===== src/rtl/target_bbox_pkg.sv =====
// -----------------------------------------------------------------------------
// target_bbox_pkg
// Shared definitions for the frame bounding-box extractor:
//   - state_e     : two-state frame control (IDLE = not armed, ACCUM = armed)
//   - MIN_RESET   : value loaded into running min registers (all ones)
//   - MAX_RESET   : value loaded into running max registers (all zeros)
//   - RUN_W       : width of the optional horizontal run counter
// Coordinate constants are sized to COORD_W_MAX bits and sliced by users,
// so any coordinate width up to COORD_W_MAX is supported.
// -----------------------------------------------------------------------------
package target_bbox_pkg;

    typedef enum logic {
        IDLE  = 1'b0,
        ACCUM = 1'b1
    } state_e;

    localparam int unsigned COORD_W_MAX = 16;

    localparam logic [COORD_W_MAX-1:0] MIN_RESET = '1;
    localparam logic [COORD_W_MAX-1:0] MAX_RESET = '0;

    localparam int unsigned RUN_W = 4;

endpackage : target_bbox_pkg


===== src/rtl/target_bbox_pix_coord_cnt.sv =====
// -----------------------------------------------------------------------------
// pix_coord_cnt
// Saturating pixel coordinate tracker for one video frame.
//   clk, rst_n  : pixel clock, asynchronous active-low reset
//   vs_rise_i   : frame start strobe, returns both counters to 0
//   de_i        : pixel valid
//   de_fall_i   : end-of-line strobe (de was high last cycle, low now)
//   x_o, y_o    : coordinate of the pixel presented in the current de cycle
// x is 0 during the first de cycle of a line and advances after each de cycle,
// so x_o always names the pixel being presented. y advances once per line.
// Both counters stick at H_ACT-1 / V_ACT-1 instead of wrapping.
// -----------------------------------------------------------------------------
module pix_coord_cnt #(
    parameter int unsigned H_ACT = 1280,
    parameter int unsigned V_ACT = 720,
    parameter int unsigned XW    = 11,
    parameter int unsigned YW    = 10
) (
    input  logic          clk,
    input  logic          rst_n,
    input  logic          vs_rise_i,
    input  logic          de_i,
    input  logic          de_fall_i,
    output logic [XW-1:0] x_o,
    output logic [YW-1:0] y_o
);

    localparam logic [XW-1:0] X_LAST = XW'(H_ACT - 1);
    localparam logic [YW-1:0] Y_LAST = YW'(V_ACT - 1);

    logic [XW-1:0] x_q, x_d;
    logic [YW-1:0] y_q, y_d;

    always_comb begin
        // NOTE: every combinational output gets a default first so no path
        // leaves it unassigned, which would otherwise infer a latch.
        x_d = x_q;
        y_d = y_q;
        if (vs_rise_i) begin
            x_d = '0;
            y_d = '0;
        end else if (de_fall_i) begin
            x_d = '0;
            if (y_q != Y_LAST) begin
                y_d = y_q + 1'b1;
            end
        end else if (de_i) begin
            if (x_q != X_LAST) begin
                x_d = x_q + 1'b1;
            end
        end
    end

    always_ff @(posedge clk or negedge rst_n) begin
        if (!rst_n) begin
            x_q <= '0;
            y_q <= '0;
        end else begin
            // NOTE: non-blocking assignments so every register samples the
            // pre-edge values regardless of statement order.
            x_q <= x_d;
            y_q <= y_d;
        end
    end

    assign x_o = x_q;
    assign y_o = y_q;

endmodule : pix_coord_cnt


===== src/rtl/target_bbox.sv =====
// -----------------------------------------------------------------------------
// target_bbox
// Frame-level bounding-box extractor for a binarized (1-bit) video stream.
// Tracks pixel coordinates, accumulates min/max column and row of white
// pixels plus the white-pixel count, and publishes a latched result with a
// one-cycle strobe on the cycle that first samples post_vsync low.
//
// Ports:
//   clk, rst_n        : pixel clock, asynchronous active-low reset
//   post_vsync        : frame valid (high for the whole active frame)
//   post_href         : line valid (not used by this block)
//   post_de           : pixel valid
//   monoc             : 1 = white pixel, sampled only while post_de = 1
//   bbox_valid        : one-cycle strobe, result registers were updated
//   bbox_found        : last frame held at least one counted pixel
//   x_min, x_max      : column bounds of the last frame
//   y_min, y_max      : row bounds of the last frame
//   pix_cnt           : counted white pixels of the last frame (saturating)
//
// Build option:
//   BBOX_NOISE_FILTER_EN : when defined, a white pixel is counted only as part
//   of a horizontal run of at least MIN_RUN consecutive white de pixels.
// -----------------------------------------------------------------------------
module target_bbox
    import target_bbox_pkg::*;
#(
    parameter int unsigned H_ACT   = 1280,
    parameter int unsigned V_ACT   = 720,
    parameter int unsigned XW      = 11,
    parameter int unsigned YW      = 10,
    parameter int unsigned CW      = 21,
    parameter int unsigned MIN_RUN = 4
) (
    input  logic          clk,
    input  logic          rst_n,
    input  logic          post_vsync,
    input  logic          post_href,
    input  logic          post_de,
    input  logic          monoc,
    output logic          bbox_valid,
    output logic          bbox_found,
    output logic [XW-1:0] x_min,
    output logic [XW-1:0] x_max,
    output logic [YW-1:0] y_min,
    output logic [YW-1:0] y_max,
    output logic [CW-1:0] pix_cnt
);

    // Largest per-pixel count increment is MIN_RUN (the filter credits a
    // whole run at once), so the increment is sized to hold it.
    localparam int unsigned ADD_W = $clog2(MIN_RUN + 1);

    localparam logic [XW-1:0] X_MIN_RST = MIN_RESET[XW-1:0];
    localparam logic [XW-1:0] X_MAX_RST = MAX_RESET[XW-1:0];
    localparam logic [YW-1:0] Y_MIN_RST = MIN_RESET[YW-1:0];
    localparam logic [YW-1:0] Y_MAX_RST = MAX_RESET[YW-1:0];

    logic unused_href;
    assign unused_href = post_href;

    // ---------------------------------------------------------------- edges
    logic vsync_q, de_q;
    logic vs_rise, vs_fall, de_fall;

    always_ff @(posedge clk or negedge rst_n) begin
        if (!rst_n) begin
            // Reset to 1 so releasing reset in the middle of a frame is not
            // mistaken for a frame start; the next genuine rise re-arms.
            vsync_q <= 1'b1;
            de_q    <= 1'b0;
        end else begin
            vsync_q <= post_vsync;
            de_q    <= post_de;
        end
    end

    assign vs_rise = post_vsync & ~vsync_q;
    assign vs_fall = ~post_vsync & vsync_q;
    assign de_fall = ~post_de & de_q;

    // ---------------------------------------------------------- coordinates
    logic [XW-1:0] x_cur;
    logic [YW-1:0] y_cur;

    pix_coord_cnt #(
        .H_ACT (H_ACT),
        .V_ACT (V_ACT),
        .XW    (XW),
        .YW    (YW)
    ) u_coord (
        .clk       (clk),
        .rst_n     (rst_n),
        .vs_rise_i (vs_rise),
        .de_i      (post_de),
        .de_fall_i (de_fall),
        .x_o       (x_cur),
        .y_o       (y_cur)
    );

    // ------------------------------------------------------- frame control
    state_e state_q, state_d;
    logic   armed;
    logic   publish;

    always_ff @(posedge clk or negedge rst_n) begin
        if (!rst_n) begin
            state_q <= IDLE;
        end else begin
            state_q <= state_d;
        end
    end

    // A rise while already in ACCUM stays in ACCUM; the accumulator logic
    // below clears on every rise, so a glitch simply restarts the frame.
    always_comb begin
        state_d = state_q;
        case (state_q)
            IDLE:    if (vs_rise) state_d = ACCUM;
            ACCUM:   if (vs_fall) state_d = IDLE;
            default: state_d = IDLE;
        endcase
    end

    always_comb begin
        armed   = (state_q == ACCUM);
        publish = armed & vs_fall;
    end

    // ------------------------------------------------------ pixel qualifier
    logic             take;
    logic [XW-1:0]    lo_x;
    logic [ADD_W-1:0] add;

`ifdef BBOX_NOISE_FILTER_EN
    logic [RUN_W-1:0] run_q, run_d;
    logic             run_first, run_more;

    always_comb begin
        run_d = run_q;
        if (vs_rise || !post_de || !monoc) begin
            run_d = '0;
        end else if (run_q != RUN_W'(MIN_RUN)) begin
            run_d = run_q + 1'b1;
        end
    end

    always_ff @(posedge clk or negedge rst_n) begin
        if (!rst_n) begin
            run_q <= '0;
        end else begin
            run_q <= run_d;
        end
    end

    // run_q counts the white pixels before this one in the current run, so
    // the MIN_RUN-th pixel credits the whole run back to its start column.
    assign run_first = post_de & monoc & (run_q == RUN_W'(MIN_RUN - 1));
    assign run_more  = post_de & monoc & (run_q == RUN_W'(MIN_RUN));
    assign take      = run_first | run_more;
    assign lo_x      = run_first ? (x_cur - XW'(MIN_RUN - 1)) : x_cur;
    assign add       = run_first ? ADD_W'(MIN_RUN) : ADD_W'(1);
`else
    assign take = post_de & monoc;
    assign lo_x = x_cur;
    assign add  = ADD_W'(1);
`endif

    // ---------------------------------------------------------- accumulators
    logic [XW-1:0] acc_xmin_q, acc_xmin_d, acc_xmax_q, acc_xmax_d;
    logic [YW-1:0] acc_ymin_q, acc_ymin_d, acc_ymax_q, acc_ymax_d;
    logic [CW-1:0] acc_cnt_q, acc_cnt_d;
    logic [CW:0]   cnt_sum;

    assign cnt_sum = {1'b0, acc_cnt_q} + (CW + 1)'(add);

    always_comb begin
        acc_xmin_d = acc_xmin_q;
        acc_xmax_d = acc_xmax_q;
        acc_ymin_d = acc_ymin_q;
        acc_ymax_d = acc_ymax_q;
        acc_cnt_d  = acc_cnt_q;
        if (vs_rise) begin
            acc_xmin_d = X_MIN_RST;
            acc_xmax_d = X_MAX_RST;
            acc_ymin_d = Y_MIN_RST;
            acc_ymax_d = Y_MAX_RST;
            acc_cnt_d  = '0;
        end else if (armed && post_vsync && take) begin
            if (lo_x < acc_xmin_q)  acc_xmin_d = lo_x;
            if (x_cur > acc_xmax_q) acc_xmax_d = x_cur;
            if (y_cur < acc_ymin_q) acc_ymin_d = y_cur;
            if (y_cur > acc_ymax_q) acc_ymax_d = y_cur;
            acc_cnt_d = cnt_sum[CW] ? '1 : cnt_sum[CW-1:0];
        end
    end

    always_ff @(posedge clk or negedge rst_n) begin
        if (!rst_n) begin
            acc_xmin_q <= X_MIN_RST;
            acc_xmax_q <= X_MAX_RST;
            acc_ymin_q <= Y_MIN_RST;
            acc_ymax_q <= Y_MAX_RST;
            acc_cnt_q  <= '0;
        end else begin
            acc_xmin_q <= acc_xmin_d;
            acc_xmax_q <= acc_xmax_d;
            acc_ymin_q <= acc_ymin_d;
            acc_ymax_q <= acc_ymax_d;
            acc_cnt_q  <= acc_cnt_d;
        end
    end

    // ------------------------------------------------------ published result
    logic          valid_q, valid_d, found_q, found_d;
    logic [XW-1:0] out_xmin_q, out_xmin_d, out_xmax_q, out_xmax_d;
    logic [YW-1:0] out_ymin_q, out_ymin_d, out_ymax_q, out_ymax_d;
    logic [CW-1:0] out_cnt_q, out_cnt_d;

    always_comb begin
        valid_d    = publish;
        found_d    = found_q;
        out_xmin_d = out_xmin_q;
        out_xmax_d = out_xmax_q;
        out_ymin_d = out_ymin_q;
        out_ymax_d = out_ymax_q;
        out_cnt_d  = out_cnt_q;
        if (publish) begin
            found_d = (acc_cnt_q != '0);
            // An empty frame still holds the min-reset pattern, so the
            // bounds are forced to 0 rather than copied.
            if (acc_cnt_q != '0) begin
                out_xmin_d = acc_xmin_q;
                out_xmax_d = acc_xmax_q;
                out_ymin_d = acc_ymin_q;
                out_ymax_d = acc_ymax_q;
                out_cnt_d  = acc_cnt_q;
            end else begin
                out_xmin_d = '0;
                out_xmax_d = '0;
                out_ymin_d = '0;
                out_ymax_d = '0;
                out_cnt_d  = '0;
            end
        end
    end

    always_ff @(posedge clk or negedge rst_n) begin
        if (!rst_n) begin
            valid_q    <= 1'b0;
            found_q    <= 1'b0;
            out_xmin_q <= '0;
            out_xmax_q <= '0;
            out_ymin_q <= '0;
            out_ymax_q <= '0;
            out_cnt_q  <= '0;
        end else begin
            valid_q    <= valid_d;
            found_q    <= found_d;
            out_xmin_q <= out_xmin_d;
            out_xmax_q <= out_xmax_d;
            out_ymin_q <= out_ymin_d;
            out_ymax_q <= out_ymax_d;
            out_cnt_q  <= out_cnt_d;
        end
    end

    assign bbox_valid = valid_q;
    assign bbox_found = found_q;
    assign x_min      = out_xmin_q;
    assign x_max      = out_xmax_q;
    assign y_min      = out_ymin_q;
    assign y_max      = out_ymax_q;
    assign pix_cnt    = out_cnt_q;

endmodule : target_bbox


===== config.mk =====
export PLATFORM = ihp-sg13g2
export DESIGN_NAME = target_bbox
export DESIGN_NICKNAME = d
export VERILOG_FILES = /design/src/rtl/target_bbox_pkg.sv /design/src/rtl/target_bbox_pix_coord_cnt.sv /design/src/rtl/target_bbox.sv
export SDC_FILE = /design/constraint.sdc
export NUM_CORES = 1
export LEC_CHECK = 0
export ABC_AREA = 0
export BUFFER_PORTS_ARGS = -buffer_cell sg13g2_buf_2
export CAP_MARGIN = 20
export CELL_PAD_IN_SITES_DETAIL_PLACEMENT = 2
export CELL_PAD_IN_SITES_GLOBAL_PLACEMENT = 2
export CORE_ASPECT_RATIO = 2
export CORE_UTILIZATION = 37
export DETAILED_ROUTE_END_ITERATION = 12
export GPL_ROUTABILITY_DRIVEN = 0
export PLACE_DENSITY_LB_ADDON = 0.1
export SYNTH_ARGS = -nofsm -noshare
export SYNTH_HDL_FRONTEND = slang
export SYNTH_SLANG_ARGS = --single-unit

===== constraint.sdc =====
create_clock -name clk -period 1.4 [get_ports clk]
set_input_delay 0.21 -clock clk [delete_from_list [all_inputs] [get_ports clk]]
set_output_delay 0.21 -clock clk [all_outputs]
set_load 0.005 [all_outputs]

==> out/metrics.csv, run 1 <==
metric,value,unit
status,"complete, but fails checks",
"flops & latches, synth",152,
critical path required time,1650,ps
cell area after synthesis,14230,um2
TritonCTS clock tree,built,
height of the die,312.3,um
Antenna Nets Post-Route,0,
IO Count,71,
dpl ws,-305.6,ps
Mapped Cells,848,
main combinational cell family by area after synthesis,simple AND/OR/NAND/NOR gates,
proportion of layout cells with a drive suffix above 1,0.2231,
warnings from Yosys,1,
Hold Fails Final Rpt,0,
initial cell density of the core,0.3781,
Routed WL,36260,um
Critical Path Fanout Max,8,
Metal3 usage,0.1054,
post-synthesis area per instance,16.78,um2
Worst Hold Class,input port to flop,
CTS root buf,buf_8,
initial antenna violation count,0,
cell leakage power,1.337,uW
Layout Nets,1098,
Tmin final,1488,ps
max-fanout violation count,1,
Filler cells,2385,
maxcap violations,0,
Metal4 global-route usage,0.004555,
total grt overflow,0,
CP startpoint kind,flop,
Power Density,676.6,nW/um2
DRT Pass-1 Iters,4,
well tap count,0,
# hold bufs at CTS,0,
Final Non-Filler Cells,1098,
register area share after synthesis,0.5234,
core box area,37620,um2
first-pass GRT wire length,55050,um
failing checks,"fanout limit, setup timing",
DP HPWL,27200,um
row count,72,
via count,6845,
Yosys cell types,34,
Power Total,12050,uW
Top Usage Layer GRT,Metal2,
diode count,0,
most frequent cells in the layout,"dfrbpq_1 (133), buf_1 (128), buf_2 (107)",
mux contribution to synthesized area,0.04987,
DR iter-0 viols,295,
worst skew pair latency,380,ps
pin count of the biggest net entering global routing,17,
drc violations,0,
"Reg clk slew, reported paths",30,ps
worst slew pin tran,274.5,ps
post-synthesis simple-gate area fraction,0.1983,
clk sinks,152,
XOR/XNOR share of the synthesized area,0.03061,
Crit Path Class,flop to flop,
clock skew,12.82,ps
Tcrit/Tclk final,1.063,
dpl cells,1006,
"commonest non-fill, non-tap cell in the layout",dfrbpq_1,
Slew Limit Fails,0,
Clock Path Buffers,3,
Metal2 usage,0.2685,
Max H-tree Level,5,
crit end category,flop,
vias in the first global route,7296,
synthesis-to-finish area growth,25.24,%
Max Freq,672.2,MHz
peak supply drop,0.008974,V
port buffer count,69,
Tot GR Track Use,0.08952,
Syn Nets,854,
die area,54230,um2
compound-gate portion of the synthesized area,0.1233,
Die Span X,173.7,um
critical path arrival,1740,ps
unrepaired setup endpoints after global routing,yes,
final setup vio count,60,
vias per cell,6.234,
Final WS setup,-87.70,ps
relative slew slack,0.8905,
post-DR wirelength/cell,33.02,um
TritonCTS Buffers,49,
Synth Flop Type,dfrbpq_1,
where the power goes:
part	switching (uW)	total (uW)	internal (uW)
combinational	411	735	324
sequential	147	6340	6190
clock	1580	4980	3400
cell families after synthesis:
group | after synthesis
and+or+nand+nor | 323
DFF | 152
xor gates and xnor gates | 30
AOI/OAI and AO/OA | 178
muxes | 39
buffers and inverters | 126
worst max-delay path, cell delays in order (launching register included):
cell and delay (ps):
dfrbpq_2 200, nor4_2 200, nand4_1 240, buf_2 140, nor4_2 110, buf_2 120
nor2_2 50, buf_8 100, buf_16 80, a22oi_1 80, inv_1 40
routing by layer:
layer	share of wire	vias to the layer above	wire, um
Metal2	0.64	3258	23100
Metal4	0.023	0	850
Metal5	0	-	0
Metal1	-	3480	-
Metal3	0.34	107	12310
path summary, 6_finish.rpt:
check                              start             to  slack [ps]  cells after the start
max                        acc_cnt_q[16]       x_max[5]         -90                     10
min                           post_vsync        vsync_q          30                      2
max reg2reg                acc_cnt_q[16]       x_max[5]         -90                     10
min reg2reg                   pix_cnt[7]     pix_cnt[7]         280                      2
max in group asynchronous          rst_n       y_min[9]         750                      3
min in group asynchronous          rst_n  acc_ymin_q[1]         130                      1
cells in the mapped netlist (all sizes together) (12+ instances only):
cell type	number	area (um2)
buf	74	776.6
a21oi	44	410.1
and2	53	480.8
a21o	14	177.8
nand2b	33	299.4
nand3	27	244.9
xor2	15	217.7
nor3	12	108.9
mux2	39	709.4
nor2	67	489.9
a22oi	28	303.8
nand4	19	206.8
inv	52	283.0
o21ai	87	789.3
xnor2	15	217.7
dfrbpq	152	7446
nand2	71	518.9
state kept, by name, indices dropped and copies added (netlist names), 11 cells and up:
register and count:
acc_cnt_q 21, pix_cnt 21, acc_xmax_q 11, acc_xmin_q 11
u_coord.x_o 11, x_max 11, x_min 11
repair_timing:
| item | CTS | global route |
|---|---|---|
| resized for setup | 30 | 62 |
| endpoints found under the hold margin | 0 | 0 |
| pin swaps | 34 | 49 |
| setup buffers | 11 | 26 |
| setup endpoints to repair | 91 | 117 |
layout make-up:
cell class / instances / area, um2 / area share
flip-flops and latches: 152 / 7481 / 0.4199
repair buffers: 267 / 2615 / 0.1467
inverters: 52 / 283.0 / 0.01589
clock inverters: 8 / 43.55 / 0.002444
clock buffers: 49 / 1504 / 0.08442
multi-input cells: 570 / 5891 / 0.3307
metrics by stage:
step | area [um2] | TNS [ps] | hold WS (ps) | utilization
after floorplan | 14230 | 0 | 242.2 | -
after global placement | 15550 | -10660 | 273.7 | 0.4132
after detailed placement | 15550 | -12510 | 278.1 | 0.4132
after CTS | 17340 | -5110 | 4.049 | 0.4609
after global routing | 17820 | -10380 | 4.534 | 0.4736
final | 17820 | -3076 | 27.48 | 0.4736
No activity file was read; power rests on OpenSTA's default activity.
==> inputs of run 2 (changes only) <==
Clock period 1.4 ns to 1.3 ns, I/O delays scaled along.
==> out/metrics.csv, run 2 (same netlist as run 1, synthesis figures left out) <==
metric,value,unit
status,"complete, but fails checks",
failing checks,"fanout limit, setup timing",
drc violations,0,
Tcrit/Tclk final,1.107,
DP HPWL,27810,um
CP startpoint kind,flop,
Antenna Nets Post-Route,0,
Critical Path Fanout Max,5,
post-DR wirelength/cell,31.93,um
"Reg clk slew, reported paths",30,ps
unrepaired setup endpoints after global routing,yes,
critical path arrival,1700,ps
proportion of layout cells with a drive suffix above 1,0.2563,
crit end category,flop,
initial cell density of the core,0.3781,
relative slew slack,0.8970,
"commonest non-fill, non-tap cell in the layout",buf_1,
Tot GR Track Use,0.08992,
total grt overflow,0,
vias per cell,6.178,
TritonCTS clock tree,built,
die area,54230,um2
well tap count,0,
Slew Limit Fails,0,
worst path buffer plus inverter count,3,
dpl cells,1049,
Final Non-Filler Cells,1147,
height of the die,312.3,um
maxcap violations,0,
Final WS setup,-138.7,ps
Power Density,698.8,nW/um2
Clock Path Buffers,3,
Routed WL,36630,um
via count,7086,
Hold Fails Final Rpt,0,
dpl ws,-193.5,ps
first-pass GRT wire length,55090,um
CP Cell Sequence,buf_2 -> and4_1 -> nand2_2 -> nor4_2 -> and2_2 -> buf_8 -> buf_1 -> o21ai_1 -> nand2_1,
CP max stage delay,220,ps
vias in the first global route,7328,
peak supply drop,0.01511,V
pin count of the biggest net entering global routing,17,
Tmin final,1439,ps
diode count,0,
max-fanout violation count,1,
worst slew pin tran,258.2,ps
most frequent cells in the layout,"buf_1 (149), dfrbpq_1 (127), buf_2 (113)",
IO Count,71,
port buffer count,69,
final setup vio count,79,
Die Span X,173.7,um
Top delay family on crit path,simple AND/OR/NAND/NOR gates,
clk sinks,152,
critical path required time,1560,ps
worst skew pair latency,380,ps
row count,72,
cell leakage power,1.299,uW
Power Total,13030,uW
DRT Pass-1 Iters,6,
Crit Path Class,flop to flop,
core box area,37620,um2
CTS root buf,buf_8,
critical path's slowest cell,nor4_2,
initial antenna violation count,0,
TritonCTS Buffers,49,
clock skew,14.45,ps
Max H-tree Level,5,
Layout Nets,1146,
Worst Hold Class,input port to asynchronous set/reset pin,
Max Freq,695.1,MHz
DR iter-0 viols,377,
synthesis-to-finish area growth,31.03,%
-- run 2: cell types whose count changed in the layout (fill, tap and decap cells not counted), moves of 5 or more --
| cell | delta |
|---|---|
| buf_1 | +21 |
| buf_8 | +20 |
| a21oi_1 | -7 |
| a21oi_2 | +7 |
| buf_2 | +6 |
| dfrbpq_1 | -6 |
| dfrbpq_2 | +6 |
| nor2_1 | -5 |
| nor2_2 | +5 |
-- run 2: layout make-up --
type                       instances  area [um2]
timing repair buffer             315        3320
clock buffer                      50        1511
fill                            2359       18980
multi-input combinational        570        5991
sequential                       152        7492
clock inverter                     8       43.55
inverter                          52       283.0
-- run 2: metal layers --
metal / vias to the layer above / global-route usage / share of wire / wire (um)
Metal5: - / 0 / 0 / 0
Metal4: 0 / 0.002153 / 0.020 / 731
Metal3: 105 / 0.1065 / 0.34 / 12320
Metal2: 3388 / 0.2712 / 0.64 / 23580
Metal1: 3593 / - / - / -
-- run 2: final timing paths --
check,depth (start not counted),slack (ps),endpoint,from
min in group clk,3,120,acc_xmin_q[9],post_vsync
worst min register to register,2,280,pix_cnt[13],pix_cnt[13]
worst max register to register,9,-140,acc_cnt_q[9],acc_cnt_q[10]
max in group asynchronous,3,700,acc_cnt_q[3],rst_n
worst min-delay path,1,110,u_coord.y_o[9],rst_n
worst max-delay path,9,-140,acc_cnt_q[9],acc_cnt_q[10]
-- run 2: metrics by stage --
step                setup TNS [ps]  cell area (um2)  hold slack [ps]  utilization
floorplan                   -227.8            14230            227.2            -
global placement             -7549            15910            273.3       0.4230
detailed placement          -11170            15910            276.7       0.4230
CTS                          -3771            18010            6.309       0.4786
global route                -12860            18640            98.84       0.4955
finish                       -4534            18640            108.5       0.4955
-- run 2: repair_timing --
action	4_1_cts	5_1_grt
pin swaps	43	81
setup buffers	19	26
hold endpoints to repair	1	2
hold buffers	1	2
setup endpoints to repair	115	128
resized for setup	77	72
-- run 2: report_power, final --
part	internal [uW]	switching, uW	total (uW)
registers	6670	147	6810
clock network	3680	1640	5310
logic	428	471	899
total	10800	2260	13000
==> inputs of run 3 (changes only) <==
Settings changed: ABC_AREA 0 to 1, CORE_UTILIZATION 37 to 35, SKIP_LAST_GASP set to 1.
==> out/metrics.csv, run 3 <==
metric,value,unit
status,"complete, but fails checks",
failing checks,"fanout limit, setup timing",
final instance area,18080,um2
Max H-tree Level,5,
critical path arrival,1750,ps
clk sinks,152,
Metal2 wire length,23990,um
well tap count,0,
Hold Fails Final Rpt,0,
most frequent cells after synthesis,"nand2_1 (176), dfrbpq_1 (152), o21ai_1 (133)",
cell leakage power,1.295,uW
total negative slack,-8773,ps
DRT Pass-1 Iters,4,
Pint,10800,uW
"flops & latches, synth",152,
hold_ws,217.4,ps
dpl ws,-266.8,ps
Metal4 routed WL,2394,um
height of the die,310.5,um
TritonCTS clock tree,built,
max-fanout violation count,1,
Antenna Nets Post-Route,0,
CTS root buf,buf_8,
Syn Nets,858,
crit end category,flop,
post-synthesis area per instance,15.59,um2
CP startpoint kind,flop,
diode count,0,
most frequent cells in the layout,"buf_1 (186), dfrbpq_1 (141), o21ai_1 (133)",
"commonest non-fill, non-tap cell in the layout",buf_1,
Final WS setup,-214.9,ps
Layout Nets,1197,
post-DR wirelength/cell,31.74,um
Max Freq,660.1,MHz
critical path required time,1540,ps
post-synth top area share,0.5606,
worst skew pair latency,380,ps
final setup vio count,77,
placed instance area,15490,um2
total grt overflow,0,
proportion of layout cells with a drive suffix above 1,0.2846,
warnings from Yosys,1,
DR iter-0 viols,396,
FF-to-FF End,acc_xmax_q[10],
via count,7284,
Synth Flop Type,dfrbpq_1,
register area share after synthesis,0.5606,
reg2reg setup slack,-210,ps
first-pass GRT wire length,57070,um
maxcap violations,0,
IO Count,71,
Critical Path Fanout Max,8,
Filler cells,2424,
unrepaired setup endpoints after global routing,yes,
Logic pwr share,0.074,
clock skew,8.317,ps
Clock Path Buffers,3,
relative slew slack,0.9015,
vias in the first global route,7588,
ranking of synthesized cells by area,"dfrbpq_1 (56%), nand2_1 (9.6%), o21ai_1 (9.1%)",
Reg power frac,0.518,
switch share,0.1818,
Tot GR Track Use,0.09447,
Reg2Reg Depth,13,
Mapped Cells,852,
Worst Hold Class,input port to asynchronous set/reset pin,
die area,53640,um2
initial cell density of the core,0.3555,
pin count of the biggest net entering global routing,17,
TritonCTS Buffers,49,
Sw Pwr,2401,uW
most common cell in the netlist,nand2_1,
worst slew pin tran,247.1,ps
Die Span X,172.8,um
peak supply drop,0.01874,V
Slew Limit Fails,0,
r2r startpoint,u_coord.x_o[3],
Clock Power Share,0.408,
largest area contributor in the netlist,dfrbpq_1,
Yosys cell types,30,
DP HPWL,28830,um
drc violations,0,
Routed WL,38030,um
core box area,37360,um2
row count,72,
Tmin final,1515,ps
cell area after synthesis,13280,um2
Crit Path Class,flop to flop,
synthesis-to-finish area growth,36.13,%
vias per cell,6.080,
initial antenna violation count,0,
port buffer count,69,
Metal3 Routed Length,11640,um
"Reg clk slew, reported paths",30,ps
Tcrit/Tclk final,1.165,
Power Density,730.1,nW/um2
Power Total,13200,uW
-- run 3: cell type report --
| type | count | area (um2) | area share |
|---|---|---|---|
| clock inverters | 8 | 43.55 | 0.002408 |
| repair buffers | 338 | 3253 | 0.1799 |
| clock buffers | 50 | 1511 | 0.08358 |
| inverters | 98 | 582.4 | 0.03221 |
| multi-input cells | 552 | 5225 | 0.2890 |
| flip-flops and latches | 152 | 7466 | 0.4129 |
-- run 3: logic make-up (layout without fill, tap and decap cells) --
| kind of cell | count (synthesis) | after routing | share of synthesized area |
|---|---|---|---|
| flip-flops | 152 | 152 | 0.5606 |
| AO/OA/AOI/OAI | 172 | 172 | 0.1213 |
| XOR/XNOR | 12 | 12 | 0.01311 |
| multiplexers | 1 | 1 | 0.001366 |
| buffers and inverters | 148 | 494 | 0.07527 |
| AND/OR/NAND/NOR | 367 | 367 | 0.2284 |
-- run 3: worst max path at each step --
stage                          end  cells past startpoint      startpoint  slack, ps
finish              acc_xmax_q[10]                     13  u_coord.x_o[3]       -210
global route         acc_cnt_q[10]                     13    acc_cnt_q[1]       -390
CTS                  acc_cnt_q[19]                     13    acc_cnt_q[0]       -220
detailed placement   acc_cnt_q[10]                     12    acc_cnt_q[3]       -270
global placement      acc_cnt_q[6]                     12    acc_cnt_q[0]       -180
floorplan             acc_cnt_q[9]                     13    acc_cnt_q[0]       -330
-- run 3: critical path, stage by stage (launching register included) --
cell and delay, ps:
dfrbpq_2 210, buf_1 120, nor2_1 80, nor3_2 130
nand3_1 120, nand3_1 50, and2_1 90, o21ai_1 60
nand2_1 50, nand2_2 80, nor2_2 120, buf_8 130
nand2_1 70, o21ai_1 70
-- run 3: repair_timing --
item                                   4_1_cts  5_1_grt
hold buffers                                 2        0
setup buffers                               26       19
pin swaps                                   26       27
endpoints found under the hold margin        2        0
resized for setup                           87       63
setup endpoints to repair                  110      115
-- run 3: power by group through the flow --
| stage | Clock (uW) | Combinational, uW | Sequential, uW |
|---|---|---|---|
| floorplan | 0 | 382 | 6840 |
| global placement | 0 | 803 | 6880 |
| detailed placement | 0 | 839 | 6880 |
| CTS | 5420 | 930 | 6840 |
| global route | 5640 | 1080 | 6860 |
| finish | 5390 | 979 | 6840 |
-- run 3: routing by layer --
metal	vias up	track usage	part of all wire
Metal2	3484	0.2862	0.63
Metal3	168	0.1035	0.31
Metal4	0	0.004602	0.063
Metal1	3632	-	-
Metal5	-	0	0
-- run 3: metrics by stage --
stage | utilization | cells
global route | 0.4840 | 1198
global placement | 0.4145 | 1101
CTS | 0.4725 | 1184
finish | 0.4840 | 1198
floorplan | - | 852
detailed placement | 0.4145 | 1101
